[src/rtl/pc_unit_if.sv]
`default_nettype none
// ============================================================================
// Module      : pc_unit_if
// Description : Control, target and CSR bundle between the pipeline and the
//               program-counter unit.
// Revision    : 1.0 - initial release
// ============================================================================
interface pc_unit_if #(
  parameter int WIDTH = 32
);
  logic             stall;
  logic [1:0]       PCsrc;
  logic [WIDTH-1:0] ImmOp;
  logic [WIDTH-1:0] ALUResult;
  logic             trap;
  logic             mret;
  logic             mtvec_we;
  logic [WIDTH-1:0] mtvec_wdata;
  logic [WIDTH-1:0] PC;
  logic [WIDTH-1:0] PCPlus4;
  logic [WIDTH-1:0] mepc;
  logic [WIDTH-1:0] mtvec;
  logic             in_trap;
  logic             pc_valid;

  // Pipeline side: drives requests, observes the PC state
  modport master (
    output stall, PCsrc, ImmOp, ALUResult, trap, mret, mtvec_we, mtvec_wdata,
    input  PC, PCPlus4, mepc, mtvec, in_trap, pc_valid
  );

  // PC unit side
  modport slave (
    input  stall, PCsrc, ImmOp, ALUResult, trap, mret, mtvec_we, mtvec_wdata,
    output PC, PCPlus4, mepc, mtvec, in_trap, pc_valid
  );
endinterface
`default_nettype wire

[src/rtl/pc_unit.sv]
`default_nettype none
// ============================================================================
// Module      : pc_unit
// Description : Program counter with sequential/branch/jump selection, stall,
//               trap entry (mepc/mtvec) and trap return.
// Revision    : 1.0 - initial release
// ============================================================================
module pc_unit #(
  parameter int               WIDTH        = 32,
  parameter logic [WIDTH-1:0] RESET_VECTOR = '0,
  parameter logic [WIDTH-1:0] MTVEC_RESET  = WIDTH'('h100)
) (
  input  wire          clk,
  input  wire          rst_n,
  pc_unit_if.slave     bus
);

  localparam logic [1:0] c_SRC_SEQ  = 2'b00;
  localparam logic [1:0] c_SRC_IMM  = 2'b01;
  localparam logic [1:0] c_SRC_ALU  = 2'b10;
  localparam logic [1:0] c_SRC_SEQ2 = 2'b11;

  logic [WIDTH-1:0] r_pc;
  logic [WIDTH-1:0] r_mepc;
  logic [WIDTH-1:0] r_mtvec;
  logic             r_in_trap;
  logic             r_pc_valid;

  logic [WIDTH-1:0] w_pc_plus4;
  logic [WIDTH-1:0] w_pc_next;
  logic             w_unused_bits;

  // Low bits discarded by alignment rules are intentionally ignored
  assign w_unused_bits = ^{bus.ALUResult[0], bus.mtvec_wdata[1:0]};

  assign w_pc_plus4 = r_pc + WIDTH'(4);

  // Normal-flow next PC from the PCsrc selector (wraps modulo 2^WIDTH)
  always_comb begin
    w_pc_next = w_pc_plus4;
    case (bus.PCsrc)
      c_SRC_SEQ:  w_pc_next = w_pc_plus4;
      c_SRC_IMM:  w_pc_next = r_pc + bus.ImmOp;
      c_SRC_ALU:  w_pc_next = {bus.ALUResult[WIDTH-1:1], 1'b0};
      c_SRC_SEQ2: w_pc_next = w_pc_plus4;
      default:    w_pc_next = w_pc_plus4;
    endcase
  end

  // pc_valid goes high on the first edge after reset release and stays high
  always_ff @(posedge clk or negedge rst_n) begin
    if (!rst_n) begin
      r_pc_valid <= 1'b0;
    end else begin
      r_pc_valid <= 1'b1;
    end
  end

  // PC, mepc and in_trap: trap > mret > stall > PCsrc, frozen until pc_valid
  always_ff @(posedge clk or negedge rst_n) begin
    if (!rst_n) begin
      r_pc      <= RESET_VECTOR;
      r_mepc    <= '0;
      r_in_trap <= 1'b0;
    end else if (r_pc_valid) begin
      if (bus.trap) begin
        r_pc      <= r_mtvec;
        r_mepc    <= r_pc;
        r_in_trap <= 1'b1;
      end else if (bus.mret) begin
        r_pc      <= r_mepc;
        r_in_trap <= 1'b0;
      end else if (!bus.stall) begin
        r_pc      <= w_pc_next;
      end
    end
  end

  // Trap vector register; a coincident trap still sees the old value
  always_ff @(posedge clk or negedge rst_n) begin
    if (!rst_n) begin
      r_mtvec <= MTVEC_RESET;
    end else if (bus.mtvec_we) begin
      r_mtvec <= {bus.mtvec_wdata[WIDTH-1:2], 2'b00};
    end
  end

  assign bus.PC       = r_pc;
  assign bus.PCPlus4  = w_pc_plus4;
  assign bus.mepc     = r_mepc;
  assign bus.mtvec    = r_mtvec;
  assign bus.in_trap  = r_in_trap;
  assign bus.pc_valid = r_pc_valid;

endmodule
`default_nettype wire

[src/flat_wrapper.sv]
// flat-port wrapper written by rule: the top's interface ports become plain ports
module pc_unit_flat 
#(
  parameter int               WIDTH        = 32,
  parameter logic [WIDTH-1:0] RESET_VECTOR = '0,
  parameter logic [WIDTH-1:0] MTVEC_RESET  = WIDTH'('h100)
)
  (clk, rst_n, bus_stall, bus_PCsrc, bus_ImmOp, bus_ALUResult, bus_trap, bus_mret, bus_mtvec_we, bus_mtvec_wdata, bus_PC, bus_PCPlus4, bus_mepc, bus_mtvec, bus_in_trap, bus_pc_valid);
  pc_unit_if #(.WIDTH(WIDTH)) bus_i ();
  input  wire clk;
  input  wire rst_n;
  input wire logic [$bits(bus_i.stall)-1:0] bus_stall;
  input wire logic [$bits(bus_i.PCsrc)-1:0] bus_PCsrc;
  input wire logic [$bits(bus_i.ImmOp)-1:0] bus_ImmOp;
  input wire logic [$bits(bus_i.ALUResult)-1:0] bus_ALUResult;
  input wire logic [$bits(bus_i.trap)-1:0] bus_trap;
  input wire logic [$bits(bus_i.mret)-1:0] bus_mret;
  input wire logic [$bits(bus_i.mtvec_we)-1:0] bus_mtvec_we;
  input wire logic [$bits(bus_i.mtvec_wdata)-1:0] bus_mtvec_wdata;
  output wire logic [$bits(bus_i.PC)-1:0] bus_PC;
  output wire logic [$bits(bus_i.PCPlus4)-1:0] bus_PCPlus4;
  output wire logic [$bits(bus_i.mepc)-1:0] bus_mepc;
  output wire logic [$bits(bus_i.mtvec)-1:0] bus_mtvec;
  output wire logic [$bits(bus_i.in_trap)-1:0] bus_in_trap;
  output wire logic [$bits(bus_i.pc_valid)-1:0] bus_pc_valid;
  assign bus_i.stall = bus_stall;
  assign bus_i.PCsrc = bus_PCsrc;
  assign bus_i.ImmOp = bus_ImmOp;
  assign bus_i.ALUResult = bus_ALUResult;
  assign bus_i.trap = bus_trap;
  assign bus_i.mret = bus_mret;
  assign bus_i.mtvec_we = bus_mtvec_we;
  assign bus_i.mtvec_wdata = bus_mtvec_wdata;
  assign bus_PC = bus_i.PC;
  assign bus_PCPlus4 = bus_i.PCPlus4;
  assign bus_mepc = bus_i.mepc;
  assign bus_mtvec = bus_i.mtvec;
  assign bus_in_trap = bus_i.in_trap;
  assign bus_pc_valid = bus_i.pc_valid;
  pc_unit #(.WIDTH(WIDTH), .RESET_VECTOR(RESET_VECTOR), .MTVEC_RESET(MTVEC_RESET)) u_core (.clk(clk), .rst_n(rst_n), .bus(bus_i));
endmodule
[config.mk]
export PLATFORM = asap7
export DESIGN_NAME = pc_unit_flat
export DESIGN_NICKNAME = d
export VERILOG_FILES = /design/src/rtl/pc_unit_if.sv /design/src/rtl/pc_unit.sv /design/src/flat_wrapper.sv
export SDC_FILE = /design/constraint.sdc
export NUM_CORES = 1
export LEC_CHECK = 0
export BUFFER_PORTS_ARGS = -buffer_cell BUFx4_ASAP7_75t_R
export CAP_MARGIN = 20
export CORE_AREA = 3 3 19.1 16.1
export CORNER = WC
export DETAILED_ROUTE_END_ITERATION = 8
export DIE_AREA = 0 0 22.1 19.1
export PLACE_DENSITY = 0.85
export SYNTH_ARGS = -nofsm -noshare
export SYNTH_HDL_FRONTEND = slang
export SYNTH_SLANG_ARGS = --single-unit
[constraint.sdc]
# times in ps, capacitances in fF
create_clock -name clk -period 1810 [get_ports clk]
set_input_delay 0 -clock clk [delete_from_list [all_inputs] [get_ports clk]]
set_output_delay 0 -clock clk [all_outputs]
set_load 5 [all_outputs]
== Yosys cells after proc, flatten, opt, wreduce, memory -nomap -nowiden ==
Cells that the tools add are included.
Word-level totals
  bits in writable memories: 0
  bits in read-only memories: 0
  input bits: 104
  word-level logic and storage cells: 23
  register bits after elaboration: 96
  memories kept: 0
  latch bits: 0
Operators by class
  add/sub/neg operators: 2
  shifts and indexed selects: 0
  equality and inequality tests: 4
  multiply operators: 0
  mux-type cells: 6
  reductions and logical operators: 6
  magnitude comparators: 0
  bitwise logic cells: 0
  divide/modulo/power cells: 0
Operators with widths (count)
  2-to-1 mux 32 bit: 3
  case mux 32 bit (3 select lines): 1
  adder 32 x 3 -> 32 bit (second input constant): 1
  adder 32 bit: 1
  AND reduction 2 bit: 3
  equality test 2 bit (second input constant): 2
  != test 3 x 1 -> 1 bit (second input constant): 1
  equality test 2 x 1 -> 1 bit (second input constant): 1
  logical NOT 2 bit: 1
  2-to-1 mux 1 bit: 2
  nonzero test 2 bit: 1
  OR reduction 2 bit: 1

== Longest topological paths before layout ==
Gate-level depths: netlist of run 1.
  depth after elaboration: 6
  depth in mapped cells: 13
  gate-level depth less buffers: 12

== Worst setup path before layout of run 1 ==
OpenSTA, ideal clock, no wires.
  path kind: register to register
  start: register u_core.r_pc[2], in the netlist u_core.bus.PC[2]
  end: register u_core.r_pc[28], in the netlist u_core.bus.PC[28]
  required time: 1796.7 ps
  stages on the path, launching flop included: 11
  clock period less this slack: 767.2 ps
  slack: 1042.8 ps
  data arrival time: 753.9 ps
  cell sequence: DFFASRHQNx1 OR5x1 OR5x1 BUFx2 OR4x1 OR3x1 OR3x1 XNOR2x1 AO221x1 AO21x1 AO221x1
On the way
  cells in the longest elaborated chain, start to end: 5
  elaborated cells between the ends (all ways): 6
  those cells by class: add/sub (2); mux (4)
RTL lines
  start: declaration: RTL line pc_unit.sv:23  | logic [WIDTH-1:0] r_pc;
  start signal: assignment: RTL line pc_unit.sv:67  | r_pc <= r_mtvec;
  start signal: assignment: RTL line pc_unit.sv:71  | r_pc <= r_mepc;
  start signal: assignment: RTL line pc_unit.sv:74  | r_pc <= w_pc_next;
  adder 32 x 3 -> 32 bit: RTL line pc_unit.sv:36  | assign w_pc_plus4 = r_pc + WIDTH'(4);
  named net bus_PCPlus4[28]: RTL line flat_wrapper.sv:21  | output wire logic [$bits(bus_i.PCPlus4)-1:0] bus_PCPlus4;
  case mux 32 bit (3 select lines): RTL line pc_unit.sv:41  | case (bus.PCsrc)
  2-to-1 mux 32 bit: RTL line pc_unit.sv:73  | end else if (!bus.stall) begin
  2-to-1 mux 32 bit: RTL line pc_unit.sv:70  | end else if (bus.mret) begin
  2-to-1 mux 32 bit: RTL line pc_unit.sv:66  | if (bus.trap) begin
The timed path passes the listed nets, and every way through them passes these cells. The select of a mux whose other input is x is not followed.
A chain may end at the register's enable or synchronous reset.

== Worst setup path in the final report of run 1 ==
  start: register u_core.r_pc[4], in the netlist u_core.bus.PC[4]
  end: output bus_PCPlus4[29]
On the way
  cells in the longest elaborated chain, start to end: 1
RTL lines (RTL line)
  adder 32 x 3 -> 32 bit: pc_unit.sv:36
  end: declaration: flat_wrapper.sv:21
No other way between the ends.

==> reports/metrics.sh, run 1 <==
RUN_STATUS='completed'
IO_PINS=234
SYNTH-SEQ-AREA-SHARE_PCT=29.9
WORST_EP_REQUIRED_TIME_PS=1810
VIAS_PER_CELL=8.09
ROOT_BUFFER='BUFx4'
CRITICAL-PATH-SLOWEST-CELL='DFFASRHQNx1'
NETLIST_TOP_CELLS_AREA='DFFASRHQNx1 30%, AO21x1 7.3%, XNOR2x2 7.2%'
POWER.SEQUENTIAL.FRACTION_PCT=26.0
CLOCK_LATENCY_OF_THE_LATER_CLOCKED_REGISTER_IN_THE_WORST_SKEW_PAIR_PS=105
WORST_SETUP_SP_TYPE='flip-flop'
POWER_DENSITY_nW_PER_UM2=1420
RSZ0062_AT_GRT='false'
R2R_PATH_START='u_core.bus.PC[4]'
SYNTHCELLS=972
YS.WARNINGS.COUNT=1
TIMING.CLOCK.SKEW_PS=11.2
NUMCTSBUFFERS=9
FLOORPLAN.DIE.HEIGHT_UM=19.1
TRITONCTS='done'
ANTENNA_CELLS=0
HOLD_PATH.CLASS='input port to flip-flop'
CRITPATHKIND='flip-flop to output pin'
SYNTHESIS.AREA_UM2=122
CRITICAL_PATH.REG2REG.ENDPOINT='u_core.bus.PC[30]'
GRT_PASS1_WL_UM=6130
WORST_HOLD_PATH.ENDPOINT='u_core.bus.PC[11]'
ROUTE.M3.WL_UM=1920
MAX_FREQ_GHz=1.24
GRT.OVERFLOW.TOTAL=0
POST_LAYOUT_NONFILLER_INSTANCES=1458
SYNTH_TOP_CELL_AREA_SHARE_PCT=29.9
MOST_COMMON_CELL_AFTER_LAYOUT_FILL_AND_TAPS_ASIDE='BUFx4'
CRITICAL_PATH.CELL_CHAIN='OR5x1, OR5x1, OR4x1, OR3x1, OR4x1, XNOR2x2, BUFx4'
POST-SYNTH-TOP-AREA-CELL='DFFASRHQNx1'
WORST_SLEW_MARGIN_REL_PCT=26.5
MOSTFREQUENTLAYOUTCELLS='237 x BUFx4, 112 x BUFx2, 106 x INVx1, 101 x AO21x1, 97 x TIEHIx1'
ROWS=47
INITIAL_DRC_COUNT=336
FP.DIEAREA_UM2=422
CTS_SETUP_BUFFERS=0
ROUTE.M4.WL_UM=841
COUNT_OF_FINAL_MAX_SLEW_CHECK_FAILURES=0
SYNTH-SEQ-CELLS=96
SYNTHTOLAYOUTAREAGROWTH_PCT=30.1
POST-ROUTE-DRC-COUNT=0
FINISH.NET_COUNT=1464
MAX_STAGE_DELAY_PS=140
HTREE_LEVELS=3
HOLD_PATH_STARTPOINT='bus_ALUResult[11]'
LAYOUT-DRIVE-GT1-SHARE_PCT=47.9
CP_NUM_BUF_INV=1
CORE_AREA_UM2=204
ROUTE.DETAILED.WL_PER_INST_UM=2.94
ROUTE.ANTENNA.REMAINING_NETS=0
INTERNAL_POWER_uW=126
FILLERINSTANCES=1034
SHARE_OF_THE_CLOCK_PERIOD_USED_BY_THE_WORST_PATH_PCT=44.5
WORST_SETUP_HOLD_PATH_CLK_SLEW_PS=55
DIE-WIDTH_UM=22.1
POST-ROUTE-MIN-PERIOD_PS=806
CLK_PWR_SHARE_PCT=13.5
PWR-SHARE-COMB_PCT=60.5
SYNTH_CELL_TYPES=39
TIMING.REG2REG.WORST_PATH_DEPTH=9
GRTUSAGETOTAL_PCT=11.7
PEAKVDDDROP_mV=0.706
FIN_TNS_SETUP_PS=0
HPWLAFTERDP_UM=3210
BUFFER_PORTS.INSERTED=228
TIMING.REG2REG.SETUP_SLACK_PS=1028
PER_INSTANCE_AVERAGE_AREA_AFTER_SYNTHESIS_UM2=0.125
SETUP_WS_FINAL_PS=1004
GP_CONGESTION=0.611
SWITCHINGPOWER_uW=98.4
PLACE_WORST_SETUP_SLACK_PS=1042
LAYOUT.CORE_UTILIZATION_PCT=77.8
WIRELENGTH_M2_UM=1260
NUMBER_OF_BUFFERS_BETWEEN_CLOCK_ROOT_AND_THE_DEEPEST_SINK=2
CELLLEAKAGEPOWER_uW=1.64
START_UTIL_PCT=59.8
CP-END-KIND='output pin'
CP_DATA_ARRIVAL_TIME_PS=806
TRITONCTS_NUM_SINKS=96
SETUP_VIOL=0
VIAS=11795
HOLD_DEPTH=5
ROUTE.FINAL.WIRE_LENGTH_UM=4290
MAXCAPVIOLCOUNT=0
NUMPLACEDINSTANCES=1332
PATH_DELAY_FAMILY='simple AND/OR/NAND/NOR gates'
WORST_PIN_SLEW_PS=235
GRT_START_MAX_NET_PINS=61
SWITCHING_SHARE_PCT=43.6
FINALHOLDVIOLATIONS=0
TOTAL_POWER_uW=226
FIRST_GLOBAL_VIAS=10223
CRITICAL_PATH.MAX_FANOUT=7
DRT_PASS1_ITERATIONS=4
==> cell type report <==
type	count	area, um2	share of cell area, %
sequential	96	36.4	23.0
tap	94	2.74	1.73
tie	99	4.33	2.73
timing repair buffer	343	31.8	20.1
inverter	108	4.75	3.00
clock buffer	9	0.919	0.580
multi-input combinational	702	75.9	47.9
clock inverter	7	1.59	1.00
==> registers in the layout, indices dropped and copies added, names as in the netlist <==
name and count:
u_core.bus.PC 32, u_core.bus.in_trap 1, u_core.bus.mtvec 30, u_core.bus.pc_valid 1
u_core.bus.mepc 32
==> routing by layer <==
metal / GRT usage [%] / vias up / share of wire [%]
M1: - / 4085 / -
M2: 24.6 / 6265 / 29
M3: 21.9 / 1236 / 45
M4: 6.66 / 203 / 20
M5: 4.29 / 6 / 6.2
M6: 0 / 0 / 0
M7: 0 / - / 0
==> Yosys cell counts <==
library cell and count:
INVx1 108, AO21x1 102, DFFASRHQNx1 96, OR3x1 76
AND2x2 63, BUFx2 63, OA21x2 63, XNOR2x2 55
NOR2x1 48, OA211x2 39, AO221x1 38, OR2x2 31
NAND2x1 29, AND3x1 25, OAI21x1 16, XOR2x2 16
AO22x1 15, AOI21x1 13, MAJx2 12, OR4x1 12
AND4x1 11, AO32x1 6, OR5x1 5, AND5x1 4
AO31x2 3, AOI22x1 3, OA222x2 3, OA31x2 3
AOI221x1 2, NOR3x1 2, OA22x2 2, AO211x2 1
AOI211x1 1, BUFx3 1, FAx1 1, OAI22x1 1
TIEHIx1 1, TIELOx1 1, XNOR2x1 1
==> cells by family after synthesis <==
family / count (synthesis) / synth area share, %
xor+xnor: 72 / 9.49
flops: 96 / 29.9
simple gates: 306 / 22.6
buf+inv: 172 / 7.72
other cells: 2 / 0.0718
fa+ha+maj: 13 / 1.46
compound gates: 311 / 28.8
==> worst register-to-register path, stage by stage, from the launching register on <==
cell	delay (ps)
DFFASRHQNx1	140
OR5x1	108
OR5x1	110
OR4x1	99
OR5x1	104
XNOR2x2	56
AO22x1	36
AO21x1	33
OR2x2	31
OA222x2	46
==> power groups by stage <==
stage / sequential, uW / clock [uW] / combinational, uW
after CTS: 58.5 / 30.2 / 136
after detailed placement: 59.7 / 0 / 131
after global routing: 59.1 / 31.6 / 141
after floorplan: 57.2 / 0 / 98.1
final: 58.7 / 30.6 / 136
after global placement: 59.6 / 0 / 131
==> per-stage QoR <==
stage / cell area, um2 / hold WS, ps
6_report: 158 / 4.91
4_1_cts: 158 / 2.22
2_1_floorplan: 126 / -42.8
5_1_grt: 158 / 0.687
3_5_place_dp: 148 / 47.3
3_3_place_gp: 148 / 45.6
==> worst max-delay path by stage <==
stage,to,cells after the start,startpoint,slack (ps)
6_report,bus_PCPlus4[29],7,u_core.bus.PC[4],1004
5_1_grt,bus_PCPlus4[29],7,u_core.bus.PC[4],991
4_1_cts,bus_PCPlus4[29],7,u_core.bus.PC[4],1010
3_5_place_dp,u_core.bus.PC[30],9,u_core.bus.PC[4],1042
3_3_place_gp,u_core.bus.PC[30],9,u_core.bus.PC[4],1044
2_1_floorplan,u_core.bus.PC[28],10,u_core.bus.PC[2],1043
==> repair_timing <==
| item | CTS | global route |
|---|---|---|
| endpoints found under the setup margin | 0 | 0 |
| endpoints found under the hold margin | 92 | 1 |
| hold buffers | 109 | 1 |
(Power assumes the default switching activity.)
==> run 2, diff against run 1 <==
- CORE_AREA: 3 3 19.1 16.1 -> 3 3 19.6 16.5
- DIE_AREA: 0 0 22.1 19.1 -> 0 0 22.6 19.5
- PLACE_DENSITY: 0.85 -> 0.8
- clock period: 1810 -> 795 ps (I/O delays scaled with it)
==> run 2 against run 1 <==
Against the previous run: worst hold slack got worse by 0.075 ps; clock skew decreased by 1.0 ps; non-clock buffer count increased by 5; routed wire length increased by 0.14%; die area increased by 4.4%; clock-buffer cell count increased by 1; clock power increased by 120%; combinational power increased by 130%.
==> reports/metrics.sh, run 2 (same netlist as run 1, synthesis figures left out) <==
RUN_STATUS='completed'
CORE_AREA_UM2=219  # +7.4%
GP_CONGESTION=0.622  # +1.9%
SWITCHING_SHARE_PCT=43.6  # -0.053 points
CRITPATHKIND='flip-flop to output pin'
MOST_COMMON_CELL_AFTER_LAYOUT_FILL_AND_TAPS_ASIDE='BUFx4'
PEAKVDDDROP_mV=1.59  # +130%
SWITCHINGPOWER_uW=222  # +130%
WORST_PIN_SLEW_PS=256  # +20.7 ps
IO_PINS=234  # unchanged
VIAS=11638  # -1.3%
INITIAL_DRC_COUNT=319  # -5.1%
SHARE_OF_THE_CLOCK_PERIOD_USED_BY_THE_WORST_PATH_PCT=96.3
WORST_SETUP_SP_TYPE='flip-flop'
POST_CTS_HOLD_BUFFER_COUNT=109  # unchanged
RSZ0062_AT_GRT='false'
SYNTHTOLAYOUTAREAGROWTH_PCT=30.0  # about the same
ANTENNA_CELLS=0  # unchanged
MOSTFREQUENTLAYOUTCELLS='237 x BUFx4, 118 x BUFx2, 106 x INVx1, 101 x AO21x1, 97 x TIEHIx1'
TIMING.CLOCK.SKEW_PS=10.2  # -0.997 ps
BUFFER_PORTS.INSERTED=228  # unchanged
TRITONCTS_NUM_SINKS=96  # unchanged
SETUP_WS_FINAL_PS=29.2  # -975 ps
FILLERINSTANCES=1195  # +16%
HOLD_PATH.CLASS='input port to flip-flop'
CLK_PWR_SHARE_PCT=13.2  # -0.3 points
INTERNAL_POWER_uW=287  # +130%
HTREE_LEVELS=3  # unchanged
CELLLEAKAGEPOWER_uW=1.64  # +0.35%
GRTUSAGETOTAL_PCT=11.3  # -0.43 points
START_UTIL_PCT=55.7  # -4.1 points
FLOORPLAN.DIE.HEIGHT_UM=19.5  # +2.1%
ROOT_BUFFER='BUFx4'
CP_DATA_ARRIVAL_TIME_PS=766  # -40 ps
FIRST_GLOBAL_VIAS=10266  # +0.42%
POWER.SEQUENTIAL.FRACTION_PCT=26.0  # about the same
FIN_TNS_SETUP_PS=0  # unchanged
CRITICAL_PATH.MAX_FANOUT=7  # unchanged
LAYOUT-DRIVE-GT1-SHARE_PCT=48.1  # +0.19 points
GRT_START_MAX_NET_PINS=61  # unchanged
WORST_SETUP_HOLD_PATH_CLK_SLEW_PS=52  # -3 ps
WORST_EP_REQUIRED_TIME_PS=795  # -1015 ps
CTS_SETUP_BUFFERS=0  # unchanged
PLACE_WORST_SETUP_SLACK_PS=63.5  # -978 ps
ROWS=49  # +4.3%
TRITONCTS='done'
NUMCTSBUFFERS=9  # unchanged
FINISH.NET_COUNT=1469  # +0.34%
CP-END-KIND='output pin'
DRT_PASS1_ITERATIONS=4  # unchanged
POST-ROUTE-MIN-PERIOD_PS=766
GRT.OVERFLOW.TOTAL=0  # unchanged
HPWLAFTERDP_UM=3310  # +3.2%
GRT_PASS1_WL_UM=6200  # +1.2%
POST-ROUTE-DRC-COUNT=0  # unchanged
WORST_SLEW_MARGIN_REL_PCT=20.0  # -6.5 points
MAX_FREQ_GHz=1.31
FINALHOLDVIOLATIONS=0  # unchanged
POWER_DENSITY_nW_PER_UM2=3220  # +130%
ROUTE.FINAL.WIRE_LENGTH_UM=4300  # +0.14%
VIAS_PER_CELL=7.93  # -1.9%
PWR-SHARE-COMB_PCT=60.8  # +0.3 points
ROUTE.ANTENNA.REMAINING_NETS=0  # unchanged
COUNT_OF_FINAL_MAX_SLEW_CHECK_FAILURES=0  # unchanged
MAXCAPVIOLCOUNT=0  # unchanged
SETUP_VIOL=0  # unchanged
CLOCK_LATENCY_OF_THE_LATER_CLOCKED_REGISTER_IN_THE_WORST_SKEW_PAIR_PS=104  # about the same
DIE-WIDTH_UM=22.6  # +2.3%
FP.DIEAREA_UM2=441  # +4.4%
NUMBER_OF_BUFFERS_BETWEEN_CLOCK_ROOT_AND_THE_DEEPEST_SINK=2  # unchanged
ROUTE.DETAILED.WL_PER_INST_UM=2.93  # -0.47%
-- run 2: cell types whose count changed in the layout (fill, tap and decap cells not counted), sizes merged --
cell	change
INV	+2
BUF	+6
CKINVDC	-3
-- run 2: layer usage --
layer  GRT usage [%]  wire length, um  vias to the layer above
M7                 0                0                        -
M6                 0                0                        2
M5              4.64              294                        2
M4              6.70              835                      195
M3              20.7             1880                     1186
M2              23.6             1290                     6159
M1                 -                -                     4094
-- run 2: final timing paths --
path / from / to / slack, ps / cells after the start
setup / recovery: u_core.bus.PC[3] / bus_PCPlus4[29] / 29 / 7
hold / removal: bus_mret / u_core.bus.in_trap / 5 / 4
setup reg to reg: u_core.bus.PC[3] / u_core.bus.PC[30] / 53 / 9
hold reg to reg: u_core.bus.in_trap / u_core.bus.in_trap / 103 / 2
max in group asynchronous: rst_n / u_core.bus.mtvec[8] / 674 / 5
min in group asynchronous: rst_n / u_core.bus.mepc[16] / 17 / 5
-- run 2: area by class of cell --
type                       instances  area (um2)  area share, %
clock buffer                      10       0.991          0.626
multi-input combinational        702        75.9           47.9
timing repair buffer             348        32.2           20.3
inverter                         108        4.75           3.00
sequential                        96        36.4           23.0
clock inverter                     6       0.933          0.589
tie                               99        4.33           2.73
tap                               98        2.86           1.80
-- run 2: power by group through the flow --
stage / logic, uW / clock network, uW / registers (uW)
floorplan: 222 / 0 / 130
global placement: 299 / 0 / 135
detailed placement: 300 / 0 / 135
CTS: 310 / 67.5 / 132
global route: 322 / 70.3 / 134
finish: 311 / 67.5 / 133
-- run 2: through the flow --
step           hold WS (ps)  area (um2)  power (uW)  utilization, %  instances
2_1_floorplan         -42.8         126         352               -       1069
3_3_place_gp           42.7         148         434            67.8       1340
3_5_place_dp           43.8         148         435            67.8       1340
4_1_cts               0.403         158         509            72.4       1465
5_1_grt                1.82         158         526            72.5       1467
6_report               4.84         158         511            72.5       1467
-- run 2: worst max-delay path, stage by stage (launching register included) --
cell         delay, ps
DFFASRHQNx1        126
OR5x1               99
OR5x1              107
OR4x1               90
OR3x1               79
OR4x1               67
XNOR2x2             44
BUFx4               49
==> run 3, diff against run 2 <==
- ABC_AREA: not set -> 1
- CORE_AREA: 3 3 19.6 16.5 -> 3 3 20.3 17.1
- DIE_AREA: 0 0 22.6 19.5 -> 0 0 23.3 20.1
- PLACE_DENSITY: 0.8 -> 0.79
==> run 3 against run 2 <==
Against the previous run: clock power up 2%; synthesized cell count up 13%; sequential cell count unchanged; worst hold slack worse by 4.4 ps; combinational power up 2%; core utilization down 0.10 points; first-iteration DRC count down 25%; critical path type unchanged.
==> reports/metrics.sh, run 3 <==
POWER_DENSITY_nW_PER_UM2=3020  # -6.4%
LARGEST_FAMILY_OF_LOGIC_CELLS_BY_SYNTHESIZED_AREA='compound AO/OA/AOI/OAI gates'
SWITCHING_SHARE_PCT=48.4  # +4.8 points
SYNTH_COMPOUND_GATE_AREA_SHARE_PCT=28.1  # -0.67 points
MAXCAPVIOLCOUNT=0  # unchanged
INTERNAL_POWER_uW=266  # -7.3%
PEAKVDDDROP_mV=1.36  # -15%
FINALHOLDVIOLATIONS=0  # unchanged
ASYNC_S_R_FF_SHARE_SYNTH_PCT=100  # unchanged
POWER.SEQUENTIAL.FRACTION_PCT=25.6  # -0.4 points
WORST_SETUP_HOLD_PATH_CLK_SLEW_PS=52  # about the same
GRT_START_MAX_NET_PINS=63  # +3.3%
FIN_TNS_SETUP_PS=0  # unchanged
FP.DIEAREA_UM2=468  # +6.3%
INITIAL_DRC_COUNT=239  # -25%
WORST_EP_REQUIRED_TIME_PS=795  # about the same
SYNTHESIS.AREA_UM2=131  # +8.0%
GRT.OVERFLOW.TOTAL=0  # unchanged
CP_DATA_ARRIVAL_TIME_PS=692  # -74 ps
POST-SYNTH-TOP-AREA-CELL='DFFASRHQNx1'
MOSTFREQUENTLAYOUTCELLS='237 x BUFx4, 163 x INVx1, 155 x NOR2x1, 151 x BUFx2, 115 x AO21x1'
NUMCTSBUFFERS=9  # unchanged
CORE_AREA_UM2=237  # +8.5%
SYNTHTOLAYOUTAREAGROWTH_PCT=30.5
RUN_STATUS='completed'
POST-ROUTE-MIN-PERIOD_PS=692  # -74.2 ps
ROOT_BUFFER='BUFx4'
POST-ROUTE-DRC-COUNT=0  # unchanged
TIMING.CLOCK.SKEW_PS=9.03  # -1.21 ps
CRITICAL_PATH.MAX_FANOUT=9  # +2
WORST_SETUP_SP_TYPE='flip-flop'
SYNTH.TOP_CELLS.BY_COUNT='164 x INVx1, 155 x NOR2x1, 116 x AO21x1'
ROUTE.DETAILED.WL_PER_INST_UM=2.62  # -10%
GRTUSAGETOTAL_PCT=10.8  # -0.47 points
DIE-WIDTH_UM=23.3  # +3.1%
FIN_HOLD_WS_PS=0.390  # -4.44 ps
RSZ0062_AT_GRT='false'
ROUTE.ANTENNA.REMAINING_NETS=0  # unchanged
SWITCHINGPOWER_uW=250  # +13%
SETUP_VIOL=0  # unchanged
FLOORPLAN.DIE.HEIGHT_UM=20.1  # +3.1%
NETLIST_TOP_CELLS_AREA='DFFASRHQNx1 28%, NOR2x1 10%, AOI21x1 8.2%'
HTREE_LEVELS=3  # unchanged
BUFFER_PORTS.INSERTED=228  # unchanged
LAYOUT.CORE_UTILIZATION_PCT=72.4  # -0.10 points
SYNTH_TOP_CELL_AREA_SHARE_PCT=27.7  # -2.2 points
TRITONCTS_NUM_SINKS=96  # unchanged
SYNTHFLOPTYPE='DFFASRHQNx1'
GRT_PASS1_WL_UM=6250  # +0.81%
SYNTHESIZED_AREA_FRACTION_OCCUPIED_BY_ADDER_CELLS_PCT=0.455  # -1.0 points
FIRST_GLOBAL_VIAS=10634  # +3.6%
SYNTHCELLS=1101  # +13%
CLK_PWR_SHARE_PCT=13.3  # about the same
LAYOUT-DRIVE-GT1-SHARE_PCT=36.8  # -11 points
CTS_SETUP_BUFFERS=0  # unchanged
CRITPATHKIND='flip-flop to output pin'
SYNTH-SEQ-CELLS=96  # unchanged
HOLD_PATH.CLASS='input port to async pin'
IO_PINS=234  # unchanged
ANTENNA_CELLS=0  # unchanged
YS.WARNINGS.COUNT=1  # unchanged
CLOCK_LATENCY_OF_THE_LATER_CLOCKED_REGISTER_IN_THE_WORST_SKEW_PAIR_PS=102  # -2 ps
TRITONCTS='done'
VIAS=11799  # +1.4%
WORST_SLEW_MARGIN_REL_PCT=21.2  # +1.2 points
VIAS_PER_CELL=7.16  # -9.8%
SYNTH_CELL_TYPES=45  # +15%
HPWLAFTERDP_UM=3470  # +4.7%
MAX_FREQ_GHz=1.45  # +11%
START_UTIL_PCT=55.4  # -0.28 points
TOTAL_POWER_uW=518  # +1.4%
COUNT_OF_FINAL_MAX_SLEW_CHECK_FAILURES=0  # unchanged
CELLLEAKAGEPOWER_uW=1.75  # +6.4%
SETUP_WS_FINAL_PS=103  # +74.2 ps
PLACE_WORST_SETUP_SLACK_PS=199  # +135 ps
DRT_PASS1_ITERATIONS=5  # +1
SYNTHMOSTINSTANTIATEDCELL='INVx1'
SYNTH-SEQ-AREA-SHARE_PCT=27.7  # -2.2 points
NUMBER_OF_BUFFERS_BETWEEN_CLOCK_ROOT_AND_THE_DEEPEST_SINK=2  # unchanged
PWR-SHARE-COMB_PCT=61.2  # +0.4 points
SYNTHSIMPLEGATEAREAFRAC_PCT=26.2  # +3.6 points
PER_INSTANCE_AVERAGE_AREA_AFTER_SYNTHESIS_UM2=0.119  # -4.7%
YOSYS.AREA_SHARE.XOR_XNOR_PCT=8.06  # -1.4 points
MOST_COMMON_CELL_AFTER_LAYOUT_FILL_AND_TAPS_ASIDE='BUFx4'
CP-END-KIND='output pin'
WORST_PIN_SLEW_PS=252  # -3.71 ps
ROUTE.FINAL.WIRE_LENGTH_UM=4330  # +0.70%
SHARE_OF_THE_CLOCK_PERIOD_USED_BY_THE_WORST_PATH_PCT=87.0  # -9.3 points
GP_CONGESTION=0.608  # -2.3%
ROWS=51  # +4.1%
FINISH.NET_COUNT=1647  # +12%
## run 3: cell types whose count changed in the layout (fill, tap and decap cells not counted), moves of 35 or more
| cell | delta |
|---|---|
| NOR2x1 | +107 |
| AOI21x1 | +79 |
| NAND2x1 | +66 |
| OR3x1 | -61 |
| OAI21x1 | +59 |
| INVx1 | +57 |
| OA21x2 | -45 |
| XNOR2x2 | -44 |
| OA211x2 | -38 |
| XOR2x2 | +38 |
| AO221x1 | -35 |
## run 3: repair_timing
item	CTS	global route
endpoints found under the hold margin	96	3
resized for setup	0	0
hold buffers	143	3
## run 3: logic make-up (layout without fill, tap and decap cells)
| kind of cell | after synthesis | count (layout) |
|---|---|---|
| other | 2 | 99 |
| adders and majority gates | 4 | 4 |
| buffers and inverters | 225 | 574 |
| AOI/OAI and AO/OA | 336 | 336 |
| DFF | 96 | 96 |
| and+or+nand+nor | 372 | 372 |
| xor gates and xnor gates | 66 | 66 |
## run 3: worst paths after layout
| check | startpoint | to | slack, ps | depth (start not counted) |
|---|---|---|---|---|
| worst min-delay path | rst_n | u_core.bus.mtvec[25] | 0.4 | 4 |
| worst min register to register | u_core.bus.PC[13] | u_core.bus.PC[13] | 102 | 1 |
| max in group asynchronous | rst_n | u_core.bus.mtvec[8] | 649 | 4 |
| worst max-delay path | u_core.bus.PC[2] | bus_PCPlus4[29] | 103 | 9 |
| min in group clk | bus_mret | u_core.bus.PC[20] | 6 | 4 |
| worst max register to register | u_core.bus.PC[2] | u_core.bus.PC[23] | 180 | 11 |
## run 3: area by class of cell
cell class	instances	area [um2]
multi-input combinational	778	82.6
clock inverter	7	1.85
sequential	96	36.4
tap	102	2.97
tie	99	4.33
inverter	175	7.86
fill	1258	65.6
clock buffer	9	0.919
timing repair buffer	383	34.7
## run 3: worst max-delay path: stages (launching register included)
cell         delay (ps)
DFFASRHQNx1         155
NOR2x2               57
NAND2x2              44
NOR2x2               43
NAND3x2              59
NOR3x1               61
AND2x4               47
XOR2x2               54
INVx1                15
BUFx4                48
## run 3: routing by layer
| layer | routed length (um) | share of wire, % | GRT usage (%) | vias up |
|---|---|---|---|---|
| M1 | - | - | - | 4306 |
| M2 | 1320 | 31 | 22.8 | 6253 |
| M3 | 1870 | 43 | 19.6 | 1020 |
| M4 | 745 | 17 | 5.31 | 220 |
| M5 | 385 | 8.9 | 5.62 | 0 |
| M6 | 0 | 0 | 0 | 0 |
| M7 | 0 | 0 | 0 | - |
## run 3: stage by stage
step	instance area, um2	instances
2_1_floorplan	136	1198
3_3_place_gp	158	1487
3_5_place_dp	158	1487
4_1_cts	171	1646
5_1_grt	172	1649
6_report	172	1649
## run 3: power by group through the flow
stage | Sequential [uW] | Combinational, uW | Clock [uW]
after floorplan | 128 | 228 | 0
after global placement | 134 | 302 | 0
after detailed placement | 134 | 304 | 0
after CTS | 132 | 316 | 69.4
after global routing | 133 | 330 | 72.0
final | 132 | 317 | 68.8
